File: src/rtl/carrier_counter_if.sv
// Control/status bundle for the multi-channel carrier counter.
// The master side drives configuration and sync; the slave side returns counts and event pulses.
interface carrier_counter_if #(
    parameter int WIDTH  = 8,
    parameter int NUM_CH = 3
);
    logic                    enable;
    logic [1:0]              mode;
    logic [WIDTH-1:0]        max_count;
    logic                    sync_load;
    logic [NUM_CH*WIDTH-1:0] phase;
    logic [NUM_CH-1:0]       phase_dir;
    logic [NUM_CH*WIDTH-1:0] count;
    logic [NUM_CH-1:0]       dir;
    logic [NUM_CH-1:0]       zero_pulse;
    logic [NUM_CH-1:0]       top_pulse;
    logic [WIDTH-1:0]        max_act;

    modport master (
        output enable, mode, max_count, sync_load, phase, phase_dir,
        input  count, dir, zero_pulse, top_pulse, max_act
    );

    modport slave (
        input  enable, mode, max_count, sync_load, phase, phase_dir,
        output count, dir, zero_pulse, top_pulse, max_act
    );
endinterface

File: src/rtl/carrier_counter.sv
// Multi-channel phase-shiftable carrier counter with a shadowed period register.
// mode | meaning: 00 up-wrap | 01 down-wrap | 10 up-down triangle | 11 hold
module carrier_counter #(
    parameter int WIDTH  = 8,
    parameter int NUM_CH = 3
) (
    input logic              clk,
    input logic              reset_n,
    carrier_counter_if.slave bus
);
    typedef enum logic [1:0] {
        M_UP   = 2'b00,
        M_DOWN = 2'b01,
        M_UPDN = 2'b10,
        M_HOLD = 2'b11
    } mode_e;

    localparam logic [WIDTH-1:0] ONE = WIDTH'(1);

    logic [NUM_CH-1:0][WIDTH-1:0] count_q, count_d;
    logic [NUM_CH-1:0]            dir_q, dir_d;
    logic [NUM_CH-1:0]            zp_q, zp_d;
    logic [NUM_CH-1:0]            tp_q, tp_d;
    logic [WIDTH-1:0]             max_q, max_d;

    mode_e            mode;
    logic             step_en;
    logic             bnd0;
    logic [WIDTH-1:0] cnt;
    logic [WIDTH-1:0] nxt;
    logic [WIDTH-1:0] ph;

    assign mode    = mode_e'(bus.mode);
    assign step_en = bus.enable && (mode != M_HOLD);

    always_ff @(posedge clk or negedge reset_n) begin
        if (!reset_n) begin
            count_q <= '0;
            dir_q   <= '1;
            zp_q    <= '0;
            tp_q    <= '0;
            max_q   <= '1;
        end else begin
            count_q <= count_d;
            dir_q   <= dir_d;
            zp_q    <= zp_d;
            tp_q    <= tp_d;
            max_q   <= max_d;
        end
    end

    always_comb begin
        count_d = count_q;
        dir_d   = dir_q;
        zp_d    = '0;
        tp_d    = '0;
        max_d   = max_q;
        bnd0    = 1'b0;
        cnt     = '0;
        nxt     = '0;
        ph      = '0;

        if (bus.sync_load) begin
            for (int i = 0; i < NUM_CH; i++) begin
                ph          = bus.phase[i*WIDTH +: WIDTH];
                count_d[i]  = (ph > max_q) ? max_q : ph;
            end
            dir_d = bus.phase_dir;
        end else begin
            if (step_en) begin
                for (int i = 0; i < NUM_CH; i++) begin
                    cnt = count_q[i];
                    nxt = cnt;
                    // A zero period pins every channel at 0 regardless of mode.
                    if (max_q == '0) begin
                        count_d[i] = '0;
                        zp_d[i]    = 1'b1;
                    end else begin
                        case (mode)
                            M_UP: begin
                                if (cnt >= max_q) begin
                                    count_d[i] = '0;
                                    zp_d[i]    = 1'b1;
                                end else begin
                                    nxt        = cnt + ONE;
                                    count_d[i] = nxt;
                                    tp_d[i]    = (nxt == max_q);
                                end
                            end
                            M_DOWN: begin
                                if (cnt == '0) begin
                                    count_d[i] = max_q;
                                    tp_d[i]    = 1'b1;
                                end else begin
                                    nxt        = cnt - ONE;
                                    count_d[i] = nxt;
                                    zp_d[i]    = (nxt == '0);
                                end
                            end
                            M_UPDN: begin
                                if (dir_q[i]) begin
                                    if (cnt >= max_q) begin
                                        nxt      = max_q - ONE;
                                        dir_d[i] = 1'b0;
                                        zp_d[i]  = (nxt == '0);
                                    end else begin
                                        nxt     = cnt + ONE;
                                        tp_d[i] = (nxt == max_q);
                                    end
                                end else begin
                                    if (cnt == '0) begin
                                        nxt      = ONE;
                                        dir_d[i] = 1'b1;
                                        tp_d[i]  = (max_q == ONE);
                                    end else begin
                                        nxt     = cnt - ONE;
                                        zp_d[i] = (nxt == '0);
                                    end
                                end
                                count_d[i] = nxt;
                            end
                            default: ;
                        endcase
                    end
                end

                case (mode)
                    M_UP:    bnd0 = (count_q[0] >= max_q);
                    M_DOWN:  bnd0 = (count_q[0] == '0);
                    M_UPDN:  bnd0 = (count_q[0] == '0) && (!dir_q[0] || (max_q == '0));
                    default: bnd0 = 1'b0;
                endcase
            end

            if (!step_en || bnd0) begin
                max_d = bus.max_count;
            end
        end
    end

    assign bus.count      = count_q;
    assign bus.dir        = dir_q;
    assign bus.zero_pulse = zp_q;
    assign bus.top_pulse  = tp_q;
    assign bus.max_act    = max_q;
endmodule

File: src/flat_wrapper.sv
// flat-port wrapper written by rule: the top's interface ports become plain ports
module carrier_counter_flat 
#(
    parameter int WIDTH  = 8,
    parameter int NUM_CH = 3
)
  (clk, reset_n, bus_enable, bus_mode, bus_max_count, bus_sync_load, bus_phase, bus_phase_dir, bus_count, bus_dir, bus_zero_pulse, bus_top_pulse, bus_max_act);
  carrier_counter_if #(.WIDTH(WIDTH), .NUM_CH(NUM_CH)) bus_i ();
  input logic clk;
  input logic reset_n;
  input wire logic [$bits(bus_i.enable)-1:0] bus_enable;
  input wire logic [$bits(bus_i.mode)-1:0] bus_mode;
  input wire logic [$bits(bus_i.max_count)-1:0] bus_max_count;
  input wire logic [$bits(bus_i.sync_load)-1:0] bus_sync_load;
  input wire logic [$bits(bus_i.phase)-1:0] bus_phase;
  input wire logic [$bits(bus_i.phase_dir)-1:0] bus_phase_dir;
  output wire logic [$bits(bus_i.count)-1:0] bus_count;
  output wire logic [$bits(bus_i.dir)-1:0] bus_dir;
  output wire logic [$bits(bus_i.zero_pulse)-1:0] bus_zero_pulse;
  output wire logic [$bits(bus_i.top_pulse)-1:0] bus_top_pulse;
  output wire logic [$bits(bus_i.max_act)-1:0] bus_max_act;
  assign bus_i.enable = bus_enable;
  assign bus_i.mode = bus_mode;
  assign bus_i.max_count = bus_max_count;
  assign bus_i.sync_load = bus_sync_load;
  assign bus_i.phase = bus_phase;
  assign bus_i.phase_dir = bus_phase_dir;
  assign bus_count = bus_i.count;
  assign bus_dir = bus_i.dir;
  assign bus_zero_pulse = bus_i.zero_pulse;
  assign bus_top_pulse = bus_i.top_pulse;
  assign bus_max_act = bus_i.max_act;
  carrier_counter #(.WIDTH(WIDTH), .NUM_CH(NUM_CH)) u_core (.clk(clk), .reset_n(reset_n), .bus(bus_i));
endmodule
File: config.mk
export PLATFORM = asap7
export DESIGN_NAME = carrier_counter_flat
export DESIGN_NICKNAME = d
export VERILOG_FILES = /design/src/rtl/carrier_counter_if.sv /design/src/rtl/carrier_counter.sv /design/src/flat_wrapper.sv
export SDC_FILE = /design/constraint.sdc
export NUM_CORES = 1
export LEC_CHECK = 0
export ABC_AREA = 1
export BUFFER_PORTS_ARGS = -buffer_cell BUFx2_ASAP7_75t_R
export CAP_MARGIN = 40
export CORE_MARGIN = 1
export CORE_UTILIZATION = 30
export CORNER = BC
export DETAILED_ROUTE_END_ITERATION = 8
export GPL_ROUTABILITY_DRIVEN = 0
export SYNTH_ARGS = -nofsm -noshare
export SYNTH_HDL_FRONTEND = slang
export SYNTH_SLANG_ARGS = --single-unit
File: constraint.sdc
# times in ps, capacitances in fF
create_clock -name clk -period 330 [get_ports clk]
set_clock_uncertainty 10 [all_clocks]
set_input_delay 49.5 -clock clk [delete_from_list [all_inputs] [get_ports clk]]
set_output_delay 49.5 -clock clk [all_outputs]
set_load 0.5 [all_outputs]
==> flow_metrics.py, run 1 <==
metrics = {
    "clock_network": {
        "clk_path_buf_depth": 2,
        "clk_pin_slew_worst_paths_ps": 18,
        "clock_sinks": 41,
        "cts_inserted_buffers": 5,
        "cts_setup_buffers": 0,
        "h-tree-depth": 2,
        "clk_latency_ps": 45,
        "holdBufCountCts": 0,
        "cts_root_buf": "BUFx4",
        "cts_tree": "built",
        "cts_resized": 0,
    },
    "floorplan": {
        "num_io_pins": 82,
        "fp-row-count": 67,
        "initial_utilization_pct": 30.51,
        "die_x_um": 20.33,
        "dieArea_um2": 413.1,
        "core-area_um2": 330.2,
        "die_y_um": 20.33,
    },
    "timing": {
        "setup_viol": 0,
        "fin_crit_sh_pct": 91.06,
        "max_freq_mhz": 3328,
        "setup_tns_ps": 0,
        "relSlewSlack_pct": 56.68,
        "whs_ps": 6.377,
        "grt_setup_unrepaired": "no",
        "worst_pin_slew_ps": 138.6,
        "maxSlewViolCount": 0,
        "finalCriticalPeriod_ps": 300.5,
        "hold_violations": 0,
    },
    "routing": {
        "wl_um": 2879,
        "wl_per_cell_um": 2.577,
        "drtIter0Drc": 120,
        "wl_m3_um": 1452,
        "first_pass_iters": 3,
        "via_per_inst": 7.141,
        "wl_m4_um": 261,
        "vias": 7977,
        "drt.antenna.violating_nets": 0,
        "drc": 0,
        "top_layer": "M5",
        "m2_length_um": 1118,
    },
    "layout": {
        "drive_gt1_share_pct": 28.89,
        "num-fill-cells": 1672,
        "nets": 1024,
        "n_antenna_cell": 0,
        "final_cells": 1117,
        "area_growth_pct": 9.537,
    },
    "placed_design": {
        "port_buffers": 81,
        "dp_cells": 1110,
        "dp_hpwl_um": 2314,
    },
    "synthesis": {
        "synth.area.top_cells": "DFFASRHQNx1 15%, NAND2x1 13%, AOI21x1 11%",
        "synthCells": 879,
        "synth.top_cell.area_share_pct": 15.43,
        "ys_seq_area_share_pct": 15.43,
        "syn_area_um2": 100.7,
        "yosysWarnings": 1,
        "ys_ff_latch": 41,
        "synth_top_cell_by_area": "DFFASRHQNx1",
        "synth.distinct_cells": 41,
        "syn_avg_cell_area_um2": 0.1146,
    },
    "worst_setup_path": {
        "start_kind": "flop",
        "crit_chain": "NAND2x1, NOR3x1, NAND2x1, NOR3x1, NAND2x1, OR2x2, OAI21x1, OAI21x1, NAND2x1",
        "end_kind": "flop",
        "path_max_fanout": 14,
        "cp_top_family": "simple AND/OR/NAND/NOR gates",
        "cp-startpoint": "u_core.bus.count[17]",
        "cp_data_required_time_ps": 361,
        "critPathSlowestCell": "DFFASRHQNx1",
        "cp_common_cell": "NAND2x1",
        "crit_path_max_incr_delay_ps": 62,
        "path_class": "reg -> reg",
        "crit_buf_inv": 0,
        "arrival_ps": 332,
        "reg2reg_from": "u_core.bus.count[17]",
    },
    "global_routing": {
        "grtUsageTotal_pct": 8.515,
        "grt_max_degree": 30,
        "grt_pass1_wl_um": 4292,
        "grt_overflow": 0,
        "grt_pass1_vias": 7325,
    },
    "min_path": {
        "timing.hold.worst.class": "in -> reg",
        "min-delay-start": "bus_max_count[2]",
    },
    "pwr": {
        "total_power_mw": 1.946,
        "power_density_mw_per_mm2": 17630,
        "ir_drop_uv": 3230,
        "p_leak_nw": 63.91,
    },
    "job": {
        "maxCapViolCount": 0,
    },
    "status": {
        "outcome": "completed",
    },
}
==> Yosys cell counts (all sizes together) <==
cell / count
TIEHI: 1
INV: 101
AOI211: 2
AO21: 31
MAJ: 3
DFFASRHQN: 41
XNOR2: 10
AO22: 7
AO221: 1
AND5: 2
AND4: 4
NAND2: 152
AOI22: 10
OA22: 1
XOR2: 59
OAI22: 7
OAI21: 96
NOR2: 85
OR3: 1
OR2: 8
OR4: 3
OR5: 1
NAND3: 17
AND2: 41
AND3: 23
AOI21: 98
OA21: 11
NOR3: 6
BUF: 57
==> registers in the layout, summed over array words and instances (netlist names) <==
| name | flops |
|---|---|
| u_core.bus.top_pulse | 3 |
| u_core.bus.dir | 3 |
| u_core.bus.zero_pulse | 3 |
| u_core.bus.max_act | 8 |
| u_core.bus.count | 24 |
==> per-layer routing <==
| metal | GRT usage, % | up-vias |
|---|---|---|
| M7 | 0 | - |
| M6 | 0 | 0 |
| M5 | 0.9908 | 0 |
| M4 | 2.175 | 55 |
| M3 | 17.98 | 475 |
| M2 | 19.84 | 4439 |
| M1 | - | 3008 |
==> stage by stage <==
step                      utilization, %  instance area (µm²)  setup slack [ps]
after floorplan                        -                102.5             84.39
after global placement             33.19                109.6             34.10
after detailed placement           33.19                109.6             34.41
after CTS                          33.42                110.4             33.15
after global routing               33.42                110.4             20.10
final                              33.42                110.4             29.49
==> final timing paths <==
kind,endpoint,slack [ps],cells past startpoint
worst max-delay path,u_core.bus.count[23],29,9
worst min-delay path,u_core.bus.max_act[2],6,2
worst max register to register,u_core.bus.count[23],29,9
worst min register to register,u_core.bus.count[9],51,4
max in group asynchronous,u_core.bus.count[0],234,2
min in group asynchronous,u_core.bus.count[21],13,1
==> logic make-up (layout without fill, tap and decap cells) <==
family / after synthesis / in the layout / synth area share, %
XOR/XNOR: 69 / 69 / 11.00
flip-flops: 41 / 41 / 15.43
adder cells (fa/ha/maj): 3 / 3 / 0.3907
AO/OA/AOI/OAI: 264 / 264 / 30.30
buffers and inverters: 158 / 222 / 10.45
other: 1 / 41 / 0.04342
AND/OR/NAND/NOR: 343 / 343 / 32.39
==> area by class of cell <==
class	count	area, µm²	share of cell area [%]
Clock buffer	7	0.7582	0.6870
Inverter	101	4.811	4.360
Multi-Input combinational cell	679	74.64	67.63
Sequential cell	41	15.54	14.08
Tap cell	134	3.907	3.541
Tie cell	41	1.793	1.625
Timing Repair Buffer	114	8.908	8.072
==> placed cells by master (no fill, tap or decap), types with 22 or more instances in the layout <==
| cell | synthesis | layout |
|---|---|---|
| TIEHIx1 | 1 | 41 |
| INVx1 | 84 | 84 |
| XOR2x2 | 59 | 59 |
| AND2x2 | 41 | 41 |
| BUFx2 | 26 | 82 |
| AOI21x1 | 98 | 98 |
| BUFx3 | 11 | 31 |
| NAND2x1 | 144 | 144 |
| OAI21x1 | 96 | 96 |
| AO21x1 | 29 | 29 |
| NOR2x1 | 82 | 82 |
| AND3x1 | 22 | 22 |
| DFFASRHQNx1 | 41 | 41 |
==> report_power, final <==
group          switching (mW)  internal [mW]
clock network          0.0700         0.0540
registers               0.104          0.214
logic                   0.882          0.621
total                    1.06          0.890
(Power assumes the default switching activity.)
==> inputs of run 2 (changes only) <==
Settings changed: BUFFER_PORTS_ARGS -buffer_cell BUFx2_ASAP7_75t_R to -buffer_cell BUFx3_ASAP7_75t_R.
==> flow_metrics.py, run 2 (synthesis results as in run 1) <==
metrics = {
    "layout": {
        "num-fill-cells": 1634,
        "n_antenna_cell": 0,
        "nets": 1022,
        "final_cell_mix": "144 x NAND2x1, 108 x BUFx3, 98 x AOI21x1, 96 x OAI21x1, 84 x INVx1",
        "final_cells": 1116,
        "drive_gt1_share_pct": 28.82,
        "area_growth_pct": 10.72,
        "largest_reg_flops": 24,
        "final_common_cell": "NAND2x1",
    },
    "clock_network": {
        "cts_inserted_buffers": 5,
        "clk_path_buf_depth": 2,
        "h-tree-depth": 2,
        "clk_pin_slew_worst_paths_ps": 22,
        "clk_latency_ps": 46,
        "cts_setup_buffers": 0,
        "cts_root_buf": "BUFx4",
        "holdBufCountCts": 0,
        "cts_resized": 0,
        "cts_tree": "built",
        "clock_sinks": 41,
    },
    "timing": {
        "setup_tns_ps": 0,
        "fin_crit_sh_pct": 89.87,
        "maxSlewViolCount": 0,
        "worst_pin_slew_ps": 150.7,
        "finalCriticalPeriod_ps": 296.6,
        "max_freq_mhz": 3372,
        "relSlewSlack_pct": 52.91,
        "grt_setup_unrepaired": "no",
        "setup_viol": 0,
        "hold_violations": 0,
    },
    "placed_design": {
        "dp_cells": 1108,
        "port_buffers": 81,
        "dp_hpwl_um": 2307,
    },
    "pwr": {
        "p_leak_nw": 65.78,
        "power_density_mw_per_mm2": 17710,
        "total_power_mw": 1.975,
        "ir_drop_uv": 3177,
    },
    "worst_setup_path": {
        "path_max_fanout": 10,
        "r2r_slack_ps": 33,
        "arrival_ps": 319,
        "cp_common_cell": "OAI21x1",
        "crit_chain": "INVx3, BUFx3, NAND2x1, OAI21x1, OAI21x1, INVx3, NAND2x2, NAND2x2, AOI21x1, OAI21x1, NAND2x1",
        "crit_path_max_incr_delay_ps": 78,
        "cp_top_family": "flip-flops",
        "end_kind": "flop",
        "crit_buf_inv": 3,
        "critPathSlowestCell": "DFFASRHQNx1",
        "start_kind": "flop",
        "cp_data_required_time_ps": 353,
        "path_class": "reg -> reg",
    },
    "floorplan": {
        "num_io_pins": 82,
        "dieArea_um2": 413.1,
        "core-area_um2": 330.2,
        "die_x_um": 20.33,
        "initial_utilization_pct": 30.51,
        "fp-row-count": 67,
        "die_y_um": 20.33,
    },
    "global_routing": {
        "grt_pass1_vias": 7399,
        "grt_max_degree": 42,
        "grt_pass1_wl_um": 4302,
        "grt_overflow": 0,
        "grtUsageTotal_pct": 8.481,
    },
    "job": {
        "maxCapViolCount": 0,
    },
    "status": {
        "outcome": "completed",
    },
    "routing": {
        "m2_length_um": 1145,
        "first_pass_iters": 4,
        "drc": 0,
        "vias": 8159,
        "wl_m4_um": 256,
        "wl_per_cell_um": 2.575,
        "drtIter0Drc": 132,
        "via_per_inst": 7.311,
        "drt.antenna.violating_nets": 0,
        "wl_um": 2874,
        "wl_m3_um": 1411,
    },
    "min_path": {
        "timing.hold.worst.class": "in -> async",
    },
}
==> run 2: metal layers <==
metal / share of wire (%) / GRT usage [%] / vias up
M4: 8.9 / 1.690 / 68
M6: 0 / 0 / 0
M5: 2.1 / 1.209 / 0
M1: - / - / 3005
M3: 49 / 17.43 / 509
M2: 40 / 20.57 / 4577
M7: 0 / 0 / -
==> run 2: worst paths after layout <==
check                                       from               endpoint  cells after the start
min                                      reset_n   u_core.bus.count[22]                      1
max in group asynchronous                reset_n  u_core.bus.max_act[2]                      1
max                        u_core.bus.max_act[5]    u_core.bus.count[8]                     11
min reg2reg                    u_core.bus.dir[1]    u_core.bus.count[9]                      4
min in group clk                bus_max_count[2]  u_core.bus.max_act[2]                      2
max reg2reg                u_core.bus.max_act[5]    u_core.bus.count[8]                     11
==> run 2: where the power goes <==
group / internal, mW / leakage [nW] / switching [mW]
clock: 0.0556 / 0.625 / 0.0736
sequential: 0.214 / 4.61 / 0.109
combinational: 0.644 / 60.5 / 0.879
==> run 2: metrics by stage <==
stage	hold WS, ps	instance area [µm²]	setup WS (ps)	util, %
2_1_floorplan	13.71	102.5	84.39	-
3_3_place_gp	53.49	110.7	36.45	33.53
3_5_place_dp	52.88	110.7	38.86	33.53
4_1_cts	3.468	111.6	37.16	33.79
5_1_grt	2.440	111.6	24.89	33.79
6_report	2.009	111.6	33.44	33.79
==> run 2: worst reg2reg max path, delay by kind of cell (launching register included) <==
family | cells | stage delay, ps
DFF | 1 | 78
and+or+nand+nor | 4 | 78
AOI/OAI and AO/OA | 4 | 64
buffers and inverters | 3 | 54
==> run 2: area by class of cell <==
cell class	count	area, µm²	share of cell area [%]
Clock buffer	7	0.7582	0.6796
Clock inverter	1	0.07290	0.06535
Inverter	101	4.811	4.313
Multi-Input combinational cell	679	74.64	66.91
Sequential cell	41	15.54	13.93
Tap cell	134	3.907	3.503
Tie cell	41	1.793	1.608
Timing Repair Buffer	112	10.03	8.992
==> inputs of run 3 (changes only) <==
Settings changed: PLACE_DENSITY set to 0.44.
==> flow_metrics.py, run 3 (synthesis results as in run 1) <==
metrics = {
    "routing": {
        "first_pass_iters": 3,
        "vias": 8081,
        "drt.antenna.violating_nets": 0,
        "wl_m4_um": 170,
        "top_layer": "M5",
        "via_per_inst": 7.183,
        "wl_um": 3154,
        "wl_per_cell_um": 2.804,
        "wl_m3_um": 1536,
        "drc": 0,
        "m2_length_um": 1389,
        "drtIter0Drc": 157,
    },
    "timing": {
        "finalCriticalPeriod_ps": 296.5,
        "fin_crit_sh_pct": 89.83,
        "worst_pin_slew_ps": 137.5,
        "max_freq_mhz": 3373,
        "hold_violations": 0,
        "fin_ws_ps": 33.55,
        "whs_ps": 2.756,
        "relSlewSlack_pct": 57.03,
        "grt_setup_unrepaired": "no",
        "setup_viol": 0,
        "maxSlewViolCount": 0,
        "setup_tns_ps": 0,
    },
    "min_path": {
        "timing.hold.worst.class": "in -> reg",
    },
    "clock_network": {
        "cts_setup_buffers": 0,
        "cts_resized": 0,
        "h-tree-depth": 2,
        "clk_latency_ps": 46,
        "cts_root_buf": "BUFx4",
        "cts_tree": "built",
        "cts_inserted_buffers": 5,
        "clk_pin_slew_worst_paths_ps": 22,
        "holdBufCountCts": 0,
        "clock_sinks": 41,
        "clk_path_buf_depth": 2,
    },
    "pwr": {
        "p_clk_share_pct": 7.8,
        "p_leak_nw": 66.60,
        "ir_drop_uv": 2755,
        "p_seq_share_pct": 15.7,
        "cell_internal_pwr_mw": 0.9449,
        "total_power_mw": 2.025,
        "switchingPower_mw": 1.080,
        "switching_share_pct": 53.34,
        "pwr-share-comb_pct": 76.5,
        "power_density_mw_per_mm2": 18000,
    },
    "placed_design": {
        "port_buffers": 81,
        "dp_hpwl_um": 2550,
        "place_ws_ps": 37.84,
    },
    "layout": {
        "final_cell_mix": "144 x NAND2x1, 118 x BUFx3, 98 x AOI21x1, 96 x OAI21x1, 84 x INVx1",
        "register_area_um2": 15.54,
        "largest_reg_flops": 24,
        "nets": 1031,
        "final_common_cell": "NAND2x1",
        "num-fill-cells": 1737,
        "multi_input_area_um2": 74.64,
        "n_antenna_cell": 0,
        "area_growth_pct": 11.68,
        "fin_util_pct": 34.08,
        "drive_gt1_share_pct": 29.47,
    },
    "floorplan": {
        "dieArea_um2": 413.1,
        "fp-row-count": 67,
        "core-area_um2": 330.2,
        "die_y_um": 20.33,
        "die_x_um": 20.33,
        "initial_utilization_pct": 30.51,
        "num_io_pins": 82,
    },
    "global_routing": {
        "grtUsageTotal_pct": 9.259,
        "grt_overflow": 0,
        "grt_pass1_wl_um": 4560,
        "grt_pass1_vias": 7250,
        "grt_max_degree": 42,
    },
    "worst_setup_path": {
        "path_class": "reg -> reg",
        "path_max_fanout": 14,
        "end_kind": "flop",
        "arrival_ps": 330,
        "cp_data_required_time_ps": 364,
        "start_kind": "flop",
    },
    "status": {
        "outcome": "completed",
    },
    "job": {
        "maxCapViolCount": 0,
    },
}
==> run 3: cell count changes in the layout (fill, tap and decap cells not counted), sizes merged <==
cell and delta:
BUF +9
==> run 3: routing by layer <==
| metal | track usage (%) | up-vias |
|---|---|---|
| M4 | 1.614 | 56 |
| M6 | 0 | 0 |
| M2 | 23.11 | 4654 |
| M5 | 1.278 | 0 |
| M7 | 0 | - |
| M3 | 18.69 | 348 |
| M1 | - | 3023 |
==> run 3: power by group through the flow <==
stage / registers, mW / logic (mW) / clock network [mW]
2_1_floorplan: 0.239 / 1.41 / 0
3_3_place_gp: 0.323 / 1.56 / 0
3_5_place_dp: 0.323 / 1.55 / 0
4_1_cts: 0.318 / 1.56 / 0.161
5_1_grt: 0.323 / 1.62 / 0.166
6_report: 0.318 / 1.55 / 0.159
==> run 3: path summary, 6_finish.rpt <==
kind	from	to	slack (ps)	cells after the start
max in group asynchronous	reset_n	u_core.bus.max_act[5]	241	1
worst min-delay path	bus_max_count[0]	u_core.bus.max_act[0]	3	2
worst max register to register	u_core.bus.count[16]	u_core.bus.count[23]	34	9
worst max-delay path	u_core.bus.count[16]	u_core.bus.count[23]	34	9
min in group asynchronous	reset_n	u_core.bus.count[22]	6	1
worst min register to register	u_core.bus.dir[1]	u_core.bus.count[9]	54	4
==> run 3: metrics by stage <==
step                      instance area (µm²)  cells
after global routing                    112.5   1125
after floorplan                         102.5    919
after CTS                               112.5   1125
after global placement                  111.5   1117
final                                   112.5   1125
after detailed placement                111.5   1117
==> run 3: cell type report <==
| class | instances | share of cell area [%] |
|---|---|---|
| inverter | 101 | 4.276 |
| multi-input combinational | 679 | 66.33 |
| clock inverter | 1 | 0.07775 |
| timing repair buffer | 121 | 9.563 |
| clock buffer | 7 | 0.8682 |
| sequential | 41 | 13.81 |
| tie | 41 | 1.594 |
| tap | 134 | 3.473 |
==> run 3: worst max-delay path, cell delays in order, from the launching register on <==
cell and delay, ps:
DFFASRHQNx1 62, NAND2x1 35, NOR3x1 26, NAND2x1 21, NOR3x1 50, NAND2x1 35, OR2x2 22, OAI21x1 10
OAI21x1 12, NAND2x1 7
